## src/rtl/muldiv_unit.sv

```systemverilog
// Iterative multiply/divide unit with architectural HI/LO registers.
// Shift-add multiply and restoring divide, one bit per cycle, signs applied in a final fix-up cycle.
module muldiv_unit #(
  parameter int unsigned WIDTH = 32
) (
  input  logic             clk,
  input  logic             rst,
  input  logic             start,
  input  logic [1:0]       op,
  input  logic [WIDTH-1:0] a,
  input  logic [WIDTH-1:0] b,
  input  logic             flush,
  input  logic             mt_hi,
  input  logic             mt_lo,
  input  logic [WIDTH-1:0] mt_data,
  output logic             busy,
  output logic             done,
  output logic             div_zero,
  output logic [WIDTH-1:0] hi,
  output logic [WIDTH-1:0] lo
);

  localparam int unsigned CNT_W = $clog2(WIDTH + 1);

  localparam logic [1:0] StIdle = 2'd0;
  localparam logic [1:0] StMul  = 2'd1;
  localparam logic [1:0] StDiv  = 2'd2;
  localparam logic [1:0] StFix  = 2'd3;

  logic [1:0]         state_q, state_d;
  logic [CNT_W-1:0]   cnt_q, cnt_d;
  // Multiply: {partial product, multiplier}. Divide: low half holds dividend/quotient.
  logic [2*WIDTH-1:0] acc_q, acc_d;
  logic [WIDTH-1:0]   rem_q, rem_d;
  logic [WIDTH-1:0]   mag_a_q, mag_a_d;
  logic [WIDTH-1:0]   mag_b_q, mag_b_d;
  logic               neg_a_q, neg_a_d;
  logic               neg_b_q, neg_b_d;
  logic               is_div_q, is_div_d;
  logic               b_zero_q, b_zero_d;
  logic [WIDTH-1:0]   hi_q, hi_d;
  logic [WIDTH-1:0]   lo_q, lo_d;
  logic               done_q, done_d;
  logic               div_zero_q, div_zero_d;

  logic               a_neg, b_neg;
  logic [WIDTH-1:0]   a_mag, b_mag;
  logic [WIDTH:0]     mul_sum;
  logic [WIDTH:0]     div_shift;
  logic               div_ge;
  logic [WIDTH-1:0]   div_diff;
  logic               res_neg;
  logic [2*WIDTH-1:0] prod_fix;
  logic [WIDTH-1:0]   quo_fix;
  logic [WIDTH-1:0]   rem_fix;
  logic [WIDTH-1:0]   raw_a;

  assign a_neg = ~op[0] & a[WIDTH-1];
  assign b_neg = ~op[0] & b[WIDTH-1];
  assign a_mag = a_neg ? -a : a;
  assign b_mag = b_neg ? -b : b;

  assign mul_sum = {1'b0, acc_q[2*WIDTH-1:WIDTH]} + {1'b0, (acc_q[0] ? mag_a_q : '0)};

  // Partial remainder is WIDTH+1 bits only transiently; the kept remainder is always < divisor.
  assign div_shift = {rem_q, acc_q[WIDTH-1]};
  assign div_ge    = div_shift >= {1'b0, mag_b_q};
  assign div_diff  = div_shift[WIDTH-1:0] - mag_b_q;

  assign res_neg  = neg_a_q ^ neg_b_q;
  assign prod_fix = res_neg ? -acc_q : acc_q;
  assign quo_fix  = res_neg ? -acc_q[WIDTH-1:0] : acc_q[WIDTH-1:0];
  assign rem_fix  = neg_a_q ? -rem_q : rem_q;
  // Re-negating the magnitude recovers the raw operand bit-exactly, MIN included.
  assign raw_a    = neg_a_q ? -mag_a_q : mag_a_q;

  always_comb begin
    state_d    = state_q;
    cnt_d      = cnt_q;
    acc_d      = acc_q;
    rem_d      = rem_q;
    mag_a_d    = mag_a_q;
    mag_b_d    = mag_b_q;
    neg_a_d    = neg_a_q;
    neg_b_d    = neg_b_q;
    is_div_d   = is_div_q;
    b_zero_d   = b_zero_q;
    hi_d       = hi_q;
    lo_d       = lo_q;
    done_d     = 1'b0;
    div_zero_d = div_zero_q;

    case (state_q)
      StIdle: begin
        if (mt_hi) hi_d = mt_data;
        if (mt_lo) lo_d = mt_data;
        if (start && !flush) begin
          mag_a_d    = a_mag;
          mag_b_d    = b_mag;
          neg_a_d    = a_neg;
          neg_b_d    = b_neg;
          is_div_d   = op[1];
          b_zero_d   = (b == '0);
          div_zero_d = 1'b0;
          cnt_d      = CNT_W'(WIDTH);
          rem_d      = '0;
          acc_d      = {{WIDTH{1'b0}}, (op[1] ? a_mag : b_mag)};
          state_d    = op[1] ? StDiv : StMul;
        end
      end

      StMul: begin
        if (flush) begin
          state_d = StIdle;
        end else begin
          acc_d = {mul_sum, acc_q[WIDTH-1:1]};
          cnt_d = cnt_q - 1'b1;
          if (cnt_q == CNT_W'(1)) state_d = StFix;
        end
      end

      StDiv: begin
        if (flush) begin
          state_d = StIdle;
        end else begin
          rem_d                = div_ge ? div_diff : div_shift[WIDTH-1:0];
          acc_d[WIDTH-1:0]     = {acc_q[WIDTH-2:0], div_ge};
          cnt_d                = cnt_q - 1'b1;
          if (cnt_q == CNT_W'(1)) state_d = StFix;
        end
      end

      StFix: begin
        state_d = StIdle;
        if (!flush) begin
          done_d = 1'b1;
          if (!is_div_q) begin
            hi_d = prod_fix[2*WIDTH-1:WIDTH];
            lo_d = prod_fix[WIDTH-1:0];
          end else if (b_zero_q) begin
            hi_d       = raw_a;
            lo_d       = '1;
            div_zero_d = 1'b1;
          end else begin
            hi_d = rem_fix;
            lo_d = quo_fix;
          end
        end
      end

      default: state_d = StIdle;
    endcase
  end

  always_ff @(posedge clk) begin
    if (rst) begin
      state_q    <= StIdle;
      cnt_q      <= '0;
      acc_q      <= '0;
      rem_q      <= '0;
      mag_a_q    <= '0;
      mag_b_q    <= '0;
      neg_a_q    <= 1'b0;
      neg_b_q    <= 1'b0;
      is_div_q   <= 1'b0;
      b_zero_q   <= 1'b0;
      hi_q       <= '0;
      lo_q       <= '0;
      done_q     <= 1'b0;
      div_zero_q <= 1'b0;
    end else begin
      state_q    <= state_d;
      cnt_q      <= cnt_d;
      acc_q      <= acc_d;
      rem_q      <= rem_d;
      mag_a_q    <= mag_a_d;
      mag_b_q    <= mag_b_d;
      neg_a_q    <= neg_a_d;
      neg_b_q    <= neg_b_d;
      is_div_q   <= is_div_d;
      b_zero_q   <= b_zero_d;
      hi_q       <= hi_d;
      lo_q       <= lo_d;
      done_q     <= done_d;
      div_zero_q <= div_zero_d;
    end
  end

  assign busy     = (state_q != StIdle);
  assign done     = done_q;
  assign div_zero = div_zero_q;
  assign hi       = hi_q;
  assign lo       = lo_q;

endmodule

```

## config.mk

```make
export PLATFORM = asap7
export DESIGN_NAME = muldiv_unit
export DESIGN_NICKNAME = d
export VERILOG_FILES = /design/src/rtl/muldiv_unit.sv
export SDC_FILE = /design/constraint.sdc
export NUM_CORES = 1
export LEC_CHECK = 0
export BUFFER_PORTS_ARGS = -buffer_cell BUFx3_ASAP7_75t_R
export CORE_MARGIN = 2
export CORE_UTILIZATION = 40
export CORNER = WC
export DETAILED_ROUTE_END_ITERATION = 12
export HOLD_SLACK_MARGIN = 10.0
export PLACE_DENSITY = 0.61
export SYNTH_ARGS = -nofsm -noshare
export SYNTH_HDL_FRONTEND = slang
export SYNTH_SLANG_ARGS = --single-unit
```

## constraint.sdc

```tcl
# times in ps, capacitances in fF
create_clock -name clk -period 1280 [get_ports clk]
set_clock_uncertainty 10 [all_clocks]
set_input_delay 64 -clock clk [delete_from_list [all_inputs] [get_ports clk]]
set_output_delay 64 -clock clk [all_outputs]
set_load 5 [all_outputs]
```

==> flow_metrics.tcl, run 1 <==
set metrics [dict create \
    viasPerCell 8.39 \
    clkSinkCount 238 \
    synthFlopType "DFFHQNx1" \
    die_y_microns 32.2 \
    die_area_sq_um 1040 \
    intPower_w 0.000532 \
    r2r_start "rem_q[1]" \
    gp_congestion 0.616 \
    drt_iter0_drc 647 \
    fp.dieW_microns 32.2 \
    fin_cells 2910 \
    start_kind "flip-flop" \
    clockBufferDepth 3 \
    core-area_sq_um 782 \
    post_synth.cell_area_avg_sq_um 0.116 \
    fin_ws_ps 406 \
    end_kind "flip-flop" \
    async_reset_ff_share_pct 0 \
    wirelength_mm 8.95 \
    rows 103 \
    yosys-top-cells-area "DFFHQNx1 (22%), XNOR2x2 (12%), BUFx2 (7.4%), OA211x2 (6.7%), AO21x1 (5.6%)" \
    fin_nets 2748 \
    min_path_type "input port to flip-flop" \
    mostFrequentLayoutCells "XNOR2x2 (241), INVx1 (237), DFFHQNx1 (235)" \
    grt_pass1_wl_mm 13.0 \
    syn2layout_area_growth_pct 2.72 \
    power.density_nw_per_um2 2670 \
    wl_per_cell_microns 3.08 \
    tightestPinTransition_ps 276 \
    cap_violations 0 \
    dp_hpwl_mm 7.13 \
    yosys_register_bits 238 \
    synth_area_leader_cell "DFFHQNx1" \
    initial_core_util_pct 40.7 \
    dr_total_vias 24400 \
    overflow 0 \
    combPwrFrac_pct 50.9 \
    setup_tns_ps 0 \
    crit_fanout 37 \
    ys_types 43 \
    hold_viol 0 \
    synth-seq-area-share_pct 21.8 \
    grt_util_all_layers_pct 9.89 \
    grt_pass1_vias 20700 \
    cp.arrival_ps 974 \
    cts_buffers 17 \
    p_leak_nw 4500 \
    hold_ws_ps 16.0 \
    placedCellCount 2859 \
    numPortBuffers 170 \
    ant_nets 0 \
    p_seq_share_pct 31.9 \
    grt_start_max_net_pins 70 \
    synth_cells 2740 \
    cts_resized 0 \
    slew_headroom_pct 13.8 \
    crit_type "flip-flop to flip-flop" \
    power_switching_w 0.000338 \
    drive_above_1_share_pct 44.2 \
    io-pin-count 171 \
    place_ws_ps 427 \
    clockRootBuffer "BUFx8" \
    multi_input_area_sq_um 214 \
    outcome "finished clean" \
    path_clk_slew_ps 23 \
    power.share.clock_pct 17.3 \
    drv_slew 0 \
    n_antenna_cell 0 \
    drtPass1Iterations 4 \
    ctsHtreeMaxLevel 1 \
    yosysWarnings 1 \
    rsz0062_at_grt "false" \
    cts_setup_buffers 0 \
    irDropWorstVdd_mv 1.44 \
    nFillCells 3821 \
    worstHoldStart "mt_data[7]" \
    yosys.area.top_type_share_pct 21.8 \
    seqCellArea_sq_um 69.5 \
    clk_latency_ps 126 \
    startpoint "rem_q[1]" \
    post-route-min-period_ps 874 \
    critical_path_required_ps 1380 \
    fmax_mhz 1140 \
    synth_area_sq_um 319 \
    cts_tree "done" \
    setup_violations 0 \
    syn_nets 2846 \
    netSwitchingFraction_pct 38.6 \
    reg2reg_slack_ps 406 \
    drc 0 \
    fin_crit_sh_pct 68.3 \
    final_common_cell "XNOR2x2" \
]
[through the flow]
stage / cell area (sq um) / total power, W / util, %
after floorplan: 319 / 0.000673 / -
after global placement: 319 / 0.000721 / 40.7
after detailed placement: 319 / 0.000725 / 40.7
after CTS: 327 / 0.000872 / 41.8
after global routing: 327 / 0.000900 / 41.8
final: 327 / 0.000874 / 41.8
[layout make-up]
| cell class | instances | area share (%) |
|---|---|---|
| tap | 258 | 2.30 |
| clock buffer | 23 | 1.92 |
| multi-input combinational | 1927 | 65.4 |
| clock inverter | 6 | 0.223 |
| timing repair buffer | 218 | 5.68 |
| sequential | 238 | 21.2 |
| inverter | 240 | 3.23 |
[power groups by stage]
stage	combinational [W]	clock (W)	sequential (W)
floorplan	0.000421	0	0.000253
global placement	0.000438	0	0.000283
detailed placement	0.000441	0	0.000284
CTS	0.000443	0.000151	0.000278
global route	0.000463	0.000156	0.000281
finish	0.000445	0.000151	0.000279
[repair_timing]
item	in CTS	in global routing
hold buffers	19	3
setup endpoints to repair	0	0
endpoints found under the hold margin	19	3
[Yosys cell counts (62+ instances only)]
| cell | number |
|---|---|
| OA211x2 | 183 |
| AND2x2 | 144 |
| OR2x2 | 62 |
| DFFHQNx1 | 238 |
| OA21x2 | 167 |
| XNOR2x2 | 241 |
| INVx1 | 239 |
| NOR2x1 | 139 |
| AND3x1 | 84 |
| NAND2x1 | 173 |
| OR3x1 | 102 |
| BUFx2 | 324 |
| AO21x1 | 203 |
[routing by layer]
| layer | share of wire [%] | vias up | wire (microns) | GRT usage (%) |
|---|---|---|---|---|
| M4 | 12 | 119 | 1070 | 3.15 |
| M1 | - | 9084 | - | - |
| M7 | 0 | - | 0 | 0 |
| M2 | 42 | 13500 | 3740 | 25.4 |
| M5 | 2.0 | 4 | 180 | 1.15 |
| M6 | 0.011 | 0 | 1 | 0 |
| M3 | 44 | 1667 | 3960 | 18.3 |
[sequential cells by signal, summed over array words and instances (netlist names), 2 cells and up]
signal / count
acc_q: 64
hi: 32
lo: 32
mag_a_q: 32
mag_b_q: 32
rem_q: 32
cnt_q: 6
state_q: 2
[critical path, cell delays in order, from the launching register on]
cell	delay [ps]
DFFHQNx1	130
INVx1	55
OA211x2	66
OA31x2	42
OA211x2	61
AO221x1	53
OA211x2	62
OA21x2	41
OA21x2	69
BUFx3	93
AND3x1	51
OR4x1	53
OA211x2	54
[cell families after synthesis]
group | count (synthesis) | synth area share [%]
buffers and inverters | 575 | 11.0
flip-flops | 238 | 21.8
adder cells (fa/ha/maj) | 53 | 2.23
AO/OA/AOI/OAI | 772 | 27.2
AND/OR/NAND/NOR | 804 | 22.8
XOR/XNOR | 298 | 15.0
[worst paths after layout]
path                                 end  cells past startpoint
worst max-delay path            acc_q[0]                     12
worst min-delay path               lo[7]                      5
worst max register to register  acc_q[0]                     12
worst min register to register    hi[12]                      1
Note: power is estimated with default switching activity, not from simulation.
==> run 2: changes to the inputs <==
Clock period 1280 ps to 840 ps, I/O delays scaled along.
==> run 2 against run 1 <==
Net effect: combinational power up 59%; utilization up 1.0 points; critical endpoint is now rem_q[30]; setup slack worse by 340 ps; clock-buffer cell count up 3; largest power group unchanged.
==> flow_metrics.tcl, run 2 (synthesis gave the netlist of run 1 again) <==
set metrics [dict create \
    power.share.clock_pct 17.1 \
    die_y_microns 32.2 \
    fin_nets 2858 \
    cts_resized 0 \
    hold_viol 0 \
    clk_latency_ps 125 \
    grt_pass1_vias 21400 \
    power_switching_w 0.000516 \
    overflow 0 \
    min_path_type "input port to flip-flop" \
    clkSinkCount 238 \
    hold_ws_ps 12.3 \
    crit_fanout 20 \
    drv_slew 0 \
    outcome "finished clean" \
    cts_buffers 16 \
    ctsHtreeMaxLevel 1 \
    core-area_sq_um 782 \
    syn2layout_area_growth_pct 5.27 \
    fmax_mhz 1290 \
    initial_core_util_pct 40.7 \
    crit_type "flip-flop to flip-flop" \
    grt_pass1_wl_mm 13.1 \
    cts_setup_buffers 0 \
    clockRootBuffer "BUFx8" \
    wl_m3_mm 4.08 \
    hold-path-cell-count 5 \
    rsz0062_at_grt "false" \
    gp_congestion 0.630 \
    critical_path_required_ps 928 \
    ff2ff_path_depth 12 \
    fin_crit_sh_pct 92.5 \
    fin_util_pct 42.9 \
    drt_iter0_drc 685 \
    wl_m2_mm 3.80 \
    setup_violations 0 \
    largest_reg_flops 64 \
    dr_total_vias 25100 \
    grt_start_max_net_pins 71 \
    netSwitchingFraction_pct 38.3 \
    wirelength_mm 9.10 \
    viasPerCell 8.30 \
    io-pin-count 171 \
    nFillCells 3912 \
    ant_nets 0 \
    numPortBuffers 170 \
    wl_m4_mm 1.02 \
    rows 103 \
    cts_hold_buf 91 \
    power.density_nw_per_um2 4010 \
    wl_per_cell_microns 3.01 \
    drc 0 \
    clockBufferDepth 3 \
    tightestPinTransition_ps 235 \
    n_antenna_cell 0 \
    slew_headroom_pct 26.7 \
    cp.arrival_ps 866 \
    path_clk_slew_ps 22 \
    cap_violations 0 \
    start_kind "flip-flop" \
    combPwrFrac_pct 52.7 \
    intPower_w 0.000826 \
    p_seq_share_pct 30.3 \
    end_kind "flip-flop" \
    cts_tree "done" \
    dp_hpwl_mm 7.27 \
    setup_tns_ps 0 \
    p_leak_nw 4630 \
    die_area_sq_um 1040 \
    final_common_cell "XNOR2x2" \
    drtPass1Iterations 4 \
    mostFrequentLayoutCells "XNOR2x2 (241), INVx1 (237), DFFHQNx1 (235)" \
    fp.dieW_microns 32.2 \
    post-route-min-period_ps 777 \
    irDropWorstVdd_mv 1.93 \
    regMostFlops "acc_q" \
    drive_above_1_share_pct 46.4 \
    grt_util_all_layers_pct 9.96 \
]
-- run 2: power by group through the flow --
stage / clock [W] / combinational [W] / sequential (W)
finish: 0.000230 / 0.000709 / 0.000407
detailed placement: 0 / 0.000697 / 0.000416
CTS: 0.000230 / 0.000704 / 0.000407
global route: 0.000239 / 0.000735 / 0.000411
floorplan: 0 / 0.000641 / 0.000385
global placement: 0 / 0.000693 / 0.000415
-- run 2: routing by layer --
layer | part of all wire (%) | track usage (%)
M4 | 11 | 2.53
M7 | 0 | 0.00536
M6 | 0.044 | 0
M5 | 2.2 | 1.29
M3 | 45 | 18.9
M2 | 42 | 25.6
-- run 2: worst max-delay path: stages (launching register included) --
cell and delay [ps]:
DFFHQNx1 105, XNOR2x2 76, AND2x2 35, AO32x1 50, OA211x2 61, AO221x1 52, OA211x2 62, OA21x2 41
OA21x2 83, BUFx2 65, OR4x1 62, OA21x2 31, OAI21x1 13
-- run 2: per-stage QoR --
stage               total power [W]  worst slack, ps  instance area (sq um)  std cells
floorplan                   0.00103             7.21                    319       2740
global placement            0.00111             81.1                    322       2900
detailed placement          0.00111             74.6                    322       2900
CTS                         0.00134             70.0                    335       3018
global route                0.00138             49.9                    335       3019
finish                      0.00135             62.8                    335       3019
-- run 2: worst paths after layout --
path | slack, ps | start | end
worst min register to register | 79 | hi[12] | hi[12]
worst min-delay path | 12 | flush | cnt_q[3]
worst max register to register | 63 | rem_q[4] | rem_q[30]
worst max-delay path | 63 | rem_q[4] | rem_q[30]
-- run 2: final cells by class --
class,instances,area (sq um),share of cell area (%)
clock buffer,26,6.75,2.01
tap,258,7.52,2.24
timing repair buffer,329,26.9,8.02
multi-input combinational,1927,214,63.8
inverter,240,10.6,3.15
sequential,238,69.5,20.7
clock inverter,1,0.0729,0.0217
==> run 3: changes to the inputs <==
Settings changed: CELL_PAD_IN_SITES_DETAIL_PLACEMENT set to 1, CELL_PAD_IN_SITES_GLOBAL_PLACEMENT set to 1, CTS_BUF_LIST set to BUFx2_ASAP7_75t_R BUFx4_ASAP7_75t_R BUFx8_ASAP7_75t_R, PLACE_DENSITY 0.61 to 0.73.
==> run 3 against run 2 <==
Net effect: via count increased by 0.82%; sequential share of layout area decreased by 0.063 points; first-iteration DRC count decreased by 7.3%; clock-buffer cell count increased by 27; critical path depth unchanged; register-to-register slack got worse by 18 ps; global-route usage increased by 0.65 points; critical path type unchanged.
==> flow_metrics.tcl, run 3 (synthesis gave the netlist of run 1 again) <==
set metrics [dict create \
    outcome "finished clean" \
    clockBufferDepth 3 \
    wl_m4_microns 999 \
    wirelength_mm 9.60 \
    viasPerCell 8.28 \
    dp_hpwl_mm 7.63 \
    final_common_cell "XNOR2x2" \
    drc 0 \
    grt_util_all_layers_pct 10.6 \
    mostFrequentLayoutCells "XNOR2x2 (241), INVx1 (237), DFFHQNx1 (235)" \
    rsz0062_at_grt "false" \
    drtPass1Iterations 5 \
    tightestPinTransition_ps 247 \
    ctsHtreeMaxLevel 1 \
    fin_ws_ps 45.1 \
    setup_violations 0 \
    fp.dieW_microns 32.2 \
    gp_congestion 0.618 \
    min_path_type "input port to flip-flop" \
    clockRootBuffer "BUFx8" \
    critical_path_required_ps 932 \
    cp_slowest_cell "DFFHQNx1" \
    numPortBuffers 170 \
    clk_latency_ps 128 \
    cp_cell_sequence "XNOR2x2, AND2x2, AO32x1, OA211x2, AO221x1, OA211x2, OA21x2, OA21x2, BUFx2, OR4x1, OA21x2, OAI21x1" \
    fin_nets 2877 \
    cts_hold_buf 99 \
    start_kind "flip-flop" \
    p_leak_nw 4620 \
    cp.buffers_inverters 1 \
    crit_fanout 19 \
    cap_violations 0 \
    clkSinkCount 238 \
    fmax_mhz 1260 \
    hold_viol 0 \
    drive_above_1_share_pct 47.0 \
    setup_tns_ps 0 \
    top_layer_used "M5" \
    slew_headroom_pct 22.8 \
    place_ws_ps 58.4 \
    cp.arrival_ps 887 \
    largest_reg_flops 64 \
    drv_slew 0 \
    slowest_delay_ps 108 \
    overflow 0 \
    path_clk_slew_ps 24 \
    cpMostUsedCell "OA21x2" \
    rows 103 \
    grt_pass1_vias 22600 \
    wl_m3_mm 4.49 \
    wl_per_cell_microns 3.14 \
    crit_type "flip-flop to flip-flop" \
    syn2layout_area_growth_pct 5.59 \
    n_antenna_cell 0 \
    cts_setup_buffers 0 \
    wl_m2_mm 3.88 \
    cts_tree "done" \
    path_delay_family "compound AO/OA/AOI/OAI gates" \
    dr_total_vias 25300 \
    die_area_sq_um 1040 \
    regMostFlops "acc_q" \
    ant_nets 0 \
    end_kind "flip-flop" \
    die_y_microns 32.2 \
    io-pin-count 171 \
    core-area_sq_um 782 \
    grt_start_max_net_pins 71 \
    cts_resized 0 \
    grt_pass1_wl_mm 13.9 \
    post-route-min-period_ps 795 \
    fin_crit_sh_pct 94.6 \
    irDropWorstVdd_mv 2.18 \
    power.density_nw_per_um2 3990 \
    initial_core_util_pct 40.7 \
    drt_iter0_drc 635 \
    cts_buffers 31 \
]
[run 3: final cells by class]
type                            instances  area (sq um)
Clock buffer                           53          7.33
Clock inverter                          4         0.248
Fill cell                            5094           446
Inverter                              240          10.6
Multi-Input combinational cell       1927           214
Sequential cell                       238          69.5
Tap cell                              258          7.52
Timing Repair Buffer                  333          27.1
[run 3: metrics by stage]
step           total power (W)  instance area (sq um)  std cells  hold slack [ps]  utilization [%]
6_report               0.00134                    336       3053             13.6             43.0
2_1_floorplan          0.00103                    319       2740             67.2                -
4_1_cts                0.00134                    336       3052             10.5             43.0
3_5_place_dp           0.00111                    322       2896             76.2             41.1
3_3_place_gp           0.00111                    322       2896             74.7             41.1
5_1_grt                0.00138                    336       3053             10.3             43.0
[run 3: path summary, 6_finish.rpt]
kind | start | to | slack, ps | depth (start not counted)
setup / recovery | rem_q[4] | rem_q[21] | 45 | 12
hold / removal | mt_hi | hi[16] | 14 | 5
setup reg to reg | rem_q[4] | rem_q[21] | 45 | 12
hold reg to reg | rem_q[2] | rem_q[2] | 77 | 1
[run 3: routing by layer]
layer  up-vias  track usage, %
M1        9355               -
M2       14200            25.9
M3        1537            21.1
M4         155            2.78
M5           0            1.43
M6           0               0
M7           -               0
[run 3: power by group]
part	leakage [nW]	internal [W]	total [W]	switching, W
Combinational	3850	0.000349	0.000707	0.000355
Sequential	636	0.000344	0.000410	0.0000647
Clock	133	0.000125	0.000224	0.0000994
[run 3: tightest hold or removal path: cells and delay by family]
kind                   cells  cell delay, ps
AOI/OAI and AO/OA          2              56
buffers and inverters      2              38
and+or+nand+nor            1              32
